**config.mk**
```make
export PLATFORM = asap7
export DESIGN_NAME = serial_magnitude_comparator_flat
export DESIGN_NICKNAME = d
export VERILOG_FILES = /design/src/rtl/serial_magnitude_comparator_if.sv /design/src/rtl/serial_magnitude_comparator.sv /design/src/flat_wrapper.sv
export SDC_FILE = /design/constraint.sdc
export NUM_CORES = 1
export LEC_CHECK = 0
export BUFFER_PORTS_ARGS = -buffer_cell BUFx2_ASAP7_75t_R
export CAP_MARGIN = 20
export CORE_MARGIN = 2.5
export CORE_UTILIZATION = 40
export CORNER = BC
export CTS_BUF_LIST = BUFx2_ASAP7_75t_R
export CTS_CLUSTER_DIAMETER = 30
export DETAILED_ROUTE_END_ITERATION = 8
export SYNTH_ARGS = -nofsm -noshare
export SYNTH_HDL_FRONTEND = slang
export SYNTH_SLANG_ARGS = --single-unit
```
**constraint.sdc**
```tcl
# times in ps, capacitances in fF
create_clock -name clk -period 180 [get_ports clk]
set_clock_uncertainty 5 [all_clocks]
set_input_delay 9 -clock clk [delete_from_list [all_inputs] [get_ports clk]]
set_output_delay 9 -clock clk [all_outputs]
set_load 1 [all_outputs]
```
**src/rtl/serial_magnitude_comparator_if.sv**
```systemverilog
`default_nettype none
// ============================================================================
// Module   : serial_magnitude_comparator_if
// Purpose  : Bundles the control, serial operand and result signals of the
//            serial magnitude comparator.
// Ports    : master - drives start, bit_valid, x_bit, y_bit; observes results
//            slave  - observes start, bit_valid, x_bit, y_bit; drives
//                     o_gt, o_eq, done, busy
// Revision : 1.0 - initial release
// ============================================================================
interface serial_magnitude_comparator_if;
  logic start;      // request a new comparison
  logic bit_valid;  // x_bit/y_bit carry an operand bit this cycle
  logic x_bit;      // operand x, MSB first
  logic y_bit;      // operand y, MSB first
  logic o_gt;       // registered x > y (unsigned)
  logic o_eq;       // registered x == y
  logic done;       // one-cycle pulse: o_gt/o_eq just updated
  logic busy;       // high while operand bits are being accepted

  modport master (
    output start, bit_valid, x_bit, y_bit,
    input  o_gt, o_eq, done, busy
  );

  modport slave (
    input  start, bit_valid, x_bit, y_bit,
    output o_gt, o_eq, done, busy
  );
endinterface
`default_nettype wire

```
**src/rtl/serial_magnitude_comparator.sv**
```systemverilog
`default_nettype none
// ============================================================================
// Module   : serial_magnitude_comparator
// Purpose  : Compares two unsigned WIDTH-bit operands presented serially,
//            MSB first, one bit pair per valid cycle. The first differing
//            pair decides the result; all WIDTH pairs are always consumed.
// Ports    : clk   - clock, rising edge
//            rst_n - asynchronous active-low reset
//            bus   - slave modport: start, bit_valid, x_bit, y_bit in;
//                    o_gt, o_eq, done, busy out (all outputs registered)
// Revision : 1.0 - initial release
// ============================================================================
module serial_magnitude_comparator #(
  parameter int WIDTH = 4  // operand bits per comparison, 2..16
) (
  input  wire logic                  clk,
  input  wire logic                  rst_n,
  serial_magnitude_comparator_if.slave bus
);

  localparam int c_cnt_w = $clog2(WIDTH + 1);
  localparam logic [c_cnt_w-1:0] c_last = c_cnt_w'(WIDTH - 1);

  typedef enum logic [1:0] {
    ST_IDLE  = 2'd0,
    ST_SHIFT = 2'd1,
    ST_DONE  = 2'd2
  } state_t;

  state_t             r_state;
  logic [c_cnt_w-1:0] r_cnt;
  logic               r_undecided;
  logic               r_gt;
  logic               r_o_gt;
  logic               r_o_eq;
  logic               r_done;
  logic               r_busy;

  // Decision logic for the pair presented this cycle. Once decided, the
  // flags are frozen because w_decide can no longer fire.
  logic w_differ;
  logic w_decide;
  logic w_undecided_nxt;
  logic w_gt_nxt;
  logic w_last;

  assign w_differ        = bus.x_bit ^ bus.y_bit;
  assign w_decide        = r_undecided & w_differ;
  assign w_undecided_nxt = r_undecided & ~w_differ;
  assign w_gt_nxt        = w_decide ? bus.x_bit : r_gt;
  assign w_last          = (r_cnt == c_last);

  always_ff @(posedge clk or negedge rst_n) begin
    if (!rst_n) begin
      r_state     <= ST_IDLE;
      r_cnt       <= '0;
      r_undecided <= 1'b0;
      r_gt        <= 1'b0;
      r_o_gt      <= 1'b0;
      r_o_eq      <= 1'b0;
      r_done      <= 1'b0;
      r_busy      <= 1'b0;
    end else begin
      r_done <= 1'b0;
      case (r_state)
        ST_IDLE: begin
          // bit_valid is deliberately ignored here, even alongside start.
          if (bus.start) begin
            r_state     <= ST_SHIFT;
            r_cnt       <= '0;
            r_undecided <= 1'b1;
            r_gt        <= 1'b0;
            r_busy      <= 1'b1;
          end
        end
        ST_SHIFT: begin
          // start is ignored while shifting; stalls hold all state.
          if (bus.bit_valid) begin
            r_cnt       <= r_cnt + 1'b1;
            r_undecided <= w_undecided_nxt;
            r_gt        <= w_gt_nxt;
            if (w_last) begin
              // Results load from the next-state flags so the final pair
              // is included in the same edge that ends the comparison.
              r_state <= ST_DONE;
              r_busy  <= 1'b0;
              r_done  <= 1'b1;
              r_o_gt  <= w_gt_nxt;
              r_o_eq  <= w_undecided_nxt;
            end
          end
        end
        ST_DONE: begin
          r_state <= ST_IDLE;
        end
        default: begin
          r_state <= ST_IDLE;
          r_busy  <= 1'b0;
        end
      endcase
    end
  end

  assign bus.o_gt = r_o_gt;
  assign bus.o_eq = r_o_eq;
  assign bus.done = r_done;
  assign bus.busy = r_busy;

endmodule
`default_nettype wire
```
**src/flat_wrapper.sv**
```systemverilog
// flat-port wrapper written by rule: the top's interface ports become plain ports
module serial_magnitude_comparator_flat 
#(
  parameter int WIDTH = 4                                       
)
  (clk, rst_n, bus_start, bus_bit_valid, bus_x_bit, bus_y_bit, bus_o_gt, bus_o_eq, bus_done, bus_busy);
  serial_magnitude_comparator_if bus_i ();
  input  wire logic clk;
  input  wire logic rst_n;
  input wire logic [$bits(bus_i.start)-1:0] bus_start;
  input wire logic [$bits(bus_i.bit_valid)-1:0] bus_bit_valid;
  input wire logic [$bits(bus_i.x_bit)-1:0] bus_x_bit;
  input wire logic [$bits(bus_i.y_bit)-1:0] bus_y_bit;
  output wire logic [$bits(bus_i.o_gt)-1:0] bus_o_gt;
  output wire logic [$bits(bus_i.o_eq)-1:0] bus_o_eq;
  output wire logic [$bits(bus_i.done)-1:0] bus_done;
  output wire logic [$bits(bus_i.busy)-1:0] bus_busy;
  assign bus_i.start = bus_start;
  assign bus_i.bit_valid = bus_bit_valid;
  assign bus_i.x_bit = bus_x_bit;
  assign bus_i.y_bit = bus_y_bit;
  assign bus_o_gt = bus_i.o_gt;
  assign bus_o_eq = bus_i.o_eq;
  assign bus_done = bus_i.done;
  assign bus_busy = bus_i.busy;
  serial_magnitude_comparator #(.WIDTH(WIDTH)) u_core (.clk(clk), .rst_n(rst_n), .bus(bus_i));
endmodule
```
==> impl_metrics.tcl, run 1 <==
set metrics [dict create \
    status "finished, final reports clean" \
    place.detailed.hpwl_um 116 \
    fmax_mhz 6470 \
    root_buffer "BUFx2" \
    die_width_um 9.51 \
    drc 0 \
    grt_max_degree 12 \
    p_sw_uw 174 \
    rsz0062_at_grt "false" \
    relSlewSlack_pct 86.4 \
    ys_types 20 \
    dieArea_sq_um 90.5 \
    period_needed_ps 155 \
    drtIter0Drc 0 \
    routedWlPerCell_um 1.25 \
    swShare_pct 38.8 \
    grt_pass1_vias 504 \
    min_path_type "input port to register" \
    globalRouteTotalUtil_pct 2.05 \
    setup_ws_ps 25.4 \
    core_region_area_sq_um 17.9 \
    clkLatencyLatePin_ps 30 \
    via_count 567 \
    start_kind "register" \
    h-tree-depth 1 \
    place.gp.congestion 0.455 \
    cts_buffer_depth 2 \
    drive_gt1_share_pct 39.0 \
    seqPwrFrac_pct 42.5 \
    cts.clk_slew.worst_paths_ps 16 \
    area_growth_pct 33.1 \
    synthTopCellsByArea "DFFASRHQNx1, AOI21x1, INVx1" \
    ios 10 \
    yosys_register_bits 11 \
    cts.sink_count 11 \
    syn-cell-area_sq_um 8.15 \
    pwr_density_cell_nw_per_um2 41500 \
    viasPerCell 5.06 \
    n_antenna_cell 0 \
    firstDrtPassIters 1 \
    drv_cap 0 \
    synth.yosys.seq_area_share_pct 51.2 \
    netlist.area_leader.share_pct 51.2 \
    required_ps 191 \
    clkPwrFrac_pct 13.5 \
    start_util_pct 45.4 \
    overflow 0 \
    p_leak_uw 0.00485 \
    tns_ps 0 \
    cts_buffers 3 \
    syn_area_per_cell_sq_um 0.154 \
    fin_hold_ws_ps 5.28 \
    worst-setup-path-type "register to register" \
    portBuffers 9 \
    ys.warnings.count 1 \
    setup_viol 0 \
    cp.arrival_ps 166 \
    syn_inst 53 \
    p_int_uw 275 \
    drtAntennaViolNets 0 \
    num_rows 15 \
    tritoncts "done" \
    grt_pass1_wl_um 230 \
    period_share_pct 85.9 \
    cts.repair.resized 0 \
    peakVddDrop_mv 10.1 \
    finalHoldViolations 0 \
    finalMaxSlewViolations 0 \
    holdBufCountCts 5 \
    endpoint_kind "register" \
    pre_cts_slack_ps 27.9 \
    fin_nets 89 \
    synth_area_leader_cell "DFFASRHQNx1" \
    wirelength_um 140 \
    crit_path_max_fanout 5 \
    cts_setup_buffers 0 \
    worst_pin_slew_ps 43.6 \
    fp.dieH_um 9.51 \
    comb_power_share_pct 44.1 \
]
## per-layer routing
layer / global-route usage [%] / vias up / wire length [um]
M4: 1.22 / 15 / 10
M6: 0 / 0 / 0
M1: - / 218 / -
M5: 1.37 / 0 / 13
M2: 4.28 / 308 / 58
M7: 0 / - / 0
M3: 3.33 / 26 / 58
## logic make-up (layout without fill, tap and decap cells)
kind of cell           count (synthesis)  in the layout  share of synthesized area, %
AO/OA/AOI/OAI                         17             17                          23.6
XOR/XNOR                               1              1                          1.97
buffers and inverters                 11             30                          6.26
flip-flops                            11             11                          51.2
other                                  1             11                         0.537
AND/OR/NAND/NOR                       12             12                          16.5
## flip-flops by register name, summed over array words and instances (netlist names)
signal / flops
u_core.bus.o_gt: 1
u_core.r_undecided: 1
u_core.bus.done: 1
u_core.bus.o_eq: 1
u_core.r_cnt: 3
u_core.bus.busy: 1
u_core.r_gt: 1
u_core.r_state: 2
## area by class of cell
| cell class | instances | area (sq um) |
|---|---|---|
| Fill cell | 104 | 7.09 |
| Timing Repair Buffer | 15 | 1.09 |
| Tap cell | 30 | 0.875 |
| Multi-Input combinational cell | 30 | 3.43 |
| Tie cell | 11 | 0.481 |
| Inverter | 11 | 0.510 |
| Clock buffer | 4 | 0.292 |
| Sequential cell | 11 | 4.17 |
## cell usage in the layout, fill, tap and decap left out, drive strengths merged
cell       count
AOI22          1
OA211          2
INV           11
NAND2          5
AOI21          4
XOR2           1
OA21           4
OAI21          3
TIEHI         11
OR3            1
BUF           19
AND2           2
DFFASRHQN     11
AND3           3
AO21           2
NOR2           1
OAI22          1
## power groups by stage
| stage | logic, uW | registers, uW | clock network, uW |
|---|---|---|---|
| finish | 198 | 191 | 60.5 |
| global route | 209 | 193 | 64.4 |
| CTS | 200 | 191 | 60.9 |
| detailed placement | 197 | 194 | 0 |
| global placement | 196 | 193 | 0 |
| floorplan | 163 | 189 | 0 |
## path summary, 6_finish.rpt
path | start | slack, ps | end | cells past startpoint
max | u_core.r_cnt[0] | 25 | u_core.bus.o_eq | 4
min | bus_start | 5 | u_core.r_state[0] | 3
max reg2reg | u_core.r_cnt[0] | 25 | u_core.bus.o_eq | 4
min reg2reg | u_core.bus.busy | 33 | u_core.bus.busy | 1
max in group asynchronous | rst_n | 151 | u_core.r_gt | 4
min in group asynchronous | rst_n | 7 | u_core.bus.busy | 4
## synthesized netlist by cell type, drive strengths merged
master / n
OR3: 1
INV: 11
TIEHI: 1
AND2: 2
AOI22: 1
XOR2: 1
AO21: 2
OA21: 4
OA211: 2
OAI22: 1
DFFASRHQN: 11
AOI21: 4
NAND2: 5
OAI21: 3
NOR2: 1
AND3: 3
## critical path, stage by stage, from the launching register on
cell and delay, ps:
DFFASRHQNx1 57, NOR2x2 15, AND3x4 26, OA211x2 28, AOI21x1 9
## through the flow
step | util [%] | instance area (sq um) | cells | power (uW)
final | 60.5 | 10.8 | 112 | 450
after global routing | 60.5 | 10.8 | 112 | 467
after CTS | 60.1 | 10.8 | 111 | 452
after detailed placement | 56.4 | 10.1 | 102 | 391
after global placement | 56.4 | 10.1 | 102 | 389
after floorplan | - | 8.59 | 63 | 352
(Power assumes the default switching activity.)
==> inputs of run 2 (changes only) <==
CELL_PAD_IN_SITES_DETAIL_PLACEMENT = 1   (was unset)
CELL_PAD_IN_SITES_GLOBAL_PLACEMENT = 2   (was unset)
CORE_UTILIZATION = 35   (was 40)
PLACE_DENSITY_LB_ADDON = 0.1   (was unset)
==> run 2 against run 1 <==
Compared with the run above: utilization shrank 10 points; critical path depth is the same; final cell count grew 3.6%; die area grew 6.7%; global-route usage is essentially flat; wire length grew 9.3%; sequential cell count is the same; sequential power is essentially flat; clock power is essentially flat; worst hold slack lost 0.15 ps; critical path type unchanged.
==> impl_metrics.tcl, run 2 (synthesis gave the netlist of run 1 again) <==
set metrics [dict create \
    r2r_setup_slack_ps 25 \
    portBuffers 9 \
    finalMaxSlewViolations 0 \
    place.detailed.hpwl_um 129 \
    p_leak_uw 0.00485 \
    status "finished, final reports clean" \
    setup_viol 0 \
    endpoint_kind "register" \
    start_util_pct 37.4 \
    worst-setup-path-type "register to register" \
    drv_cap 0 \
    via_count 579 \
    crit_path_max_fanout 5 \
    start_kind "register" \
    pwr_density_cell_nw_per_um2 41100 \
    total_power_uw 451 \
    reg_top3 "u_core.r_cnt x3, u_core.r_state x2" \
    grt_pass1_wl_um 249 \
    cts.clk_slew.worst_paths_ps 15 \
    finalHoldViolations 0 \
    routedWlPerCell_um 1.32 \
    tns_ps 0 \
    die_width_um 9.83 \
    n_antenna_cell 0 \
    overflow 0 \
    fp.dieH_um 9.83 \
    cts.repair.resized 0 \
    final_common_cell "BUFx2" \
    fin_nets 89 \
    largest_register_ffs 3 \
    fill_cells 154 \
    peakVddDrop_mv 9.22 \
    crit-reg2reg-launch "u_core.r_cnt[0]" \
    h-tree-depth 1 \
    area_growth_pct 34.5 \
    period_share_pct 86.2 \
    ios 10 \
    min_path_type "input port to register" \
    grt_pass1_vias 573 \
    cts_buffer_depth 2 \
    viasPerCell 4.99 \
    core_region_area_sq_um 21.8 \
    required_ps 191 \
    drtAntennaViolNets 0 \
    period_needed_ps 155 \
    m2_length_um 56 \
    firstDrtPassIters 1 \
    wirelength_um 153 \
    cts_buffers 3 \
    num_rows 17 \
    critPathLaunch "u_core.r_cnt[0]" \
    grt_max_degree 12 \
    fmax_mhz 6450 \
    drtIter0Drc 0 \
    place.gp.congestion 0.457 \
    largest_register "u_core.r_cnt" \
    dr_wl_m3_um 74 \
    rsz0062_at_grt "false" \
    worst_pin_slew_ps 42.6 \
    dieArea_sq_um 96.5 \
    root_buffer "BUFx2" \
    holdBufCountCts 6 \
    cts_setup_buffers 0 \
    drive_gt1_share_pct 39.0 \
    drc 0 \
    cts.sink_count 11 \
    relSlewSlack_pct 86.7 \
    globalRouteTotalUtil_pct 2.07 \
    routed-wl-m4_um 10 \
    min-delay-start "bus_start" \
    cp.arrival_ps 166 \
    final_cell_mix "BUFx2, DFFASRHQNx1, TIEHIx1, INVx1" \
    tritoncts "done" \
    clkLatencyLatePin_ps 30 \
]
run 2: cell counts in the layout (fill, tap and decap cells not counted):
No cell type changed its count.
run 2: area by class of cell:
class,instances,area (sq um),share of cell area [%]
Inverter,11,0.510,4.65
Sequential cell,11,4.17,38.0
Tap cell,34,0.991,9.04
Multi-Input combinational cell,30,3.43,31.2
Timing Repair Buffer,15,1.09,9.97
Tie cell,11,0.481,4.39
Clock buffer,4,0.292,2.66
run 2: final timing paths:
path,end,depth (start not counted)
min reg2reg,u_core.bus.busy,1
max in group asynchronous,u_core.r_gt,4
min in group asynchronous,u_core.bus.o_gt,4
min,u_core.r_state[0],3
max reg2reg,u_core.bus.o_eq,4
max,u_core.bus.o_eq,4
run 2: through the flow:
| step | utilization, % | setup slack [ps] | std cells | hold WS (ps) | area (sq um) |
|---|---|---|---|---|---|
| floorplan | - | 31.7 | 63 | -12.9 | 8.59 |
| global placement | 46.9 | 29.6 | 106 | 8.75 | 10.2 |
| detailed placement | 46.9 | 28.0 | 106 | 8.70 | 10.2 |
| CTS | 50.3 | 25.3 | 116 | 4.81 | 11.0 |
| global route | 50.3 | 20.8 | 116 | 3.68 | 11.0 |
| finish | 50.3 | 24.9 | 116 | 5.13 | 11.0 |
run 2: power by group:
part           internal (uW)  leakage [uW]  switching, uW
clock                   29.4      0.000174           30.7
combinational           97.8       0.00342            102
sequential               149       0.00126           42.4
total                    276       0.00485            175
run 2: metal layers:
| metal | vias up | global-route usage, % |
|---|---|---|
| M1 | 218 | - |
| M2 | 317 | 3.57 |
| M3 | 29 | 4.00 |
| M4 | 13 | 1.15 |
| M5 | 2 | 1.50 |
| M6 | 0 | 0 |
| M7 | - | 0 |
run 2: critical path: stages, from the launching register on:
cell,delay (ps)
DFFASRHQNx1,57
NOR2x2,15
AND3x4,26
OA211x2,28
AOI21x1,9
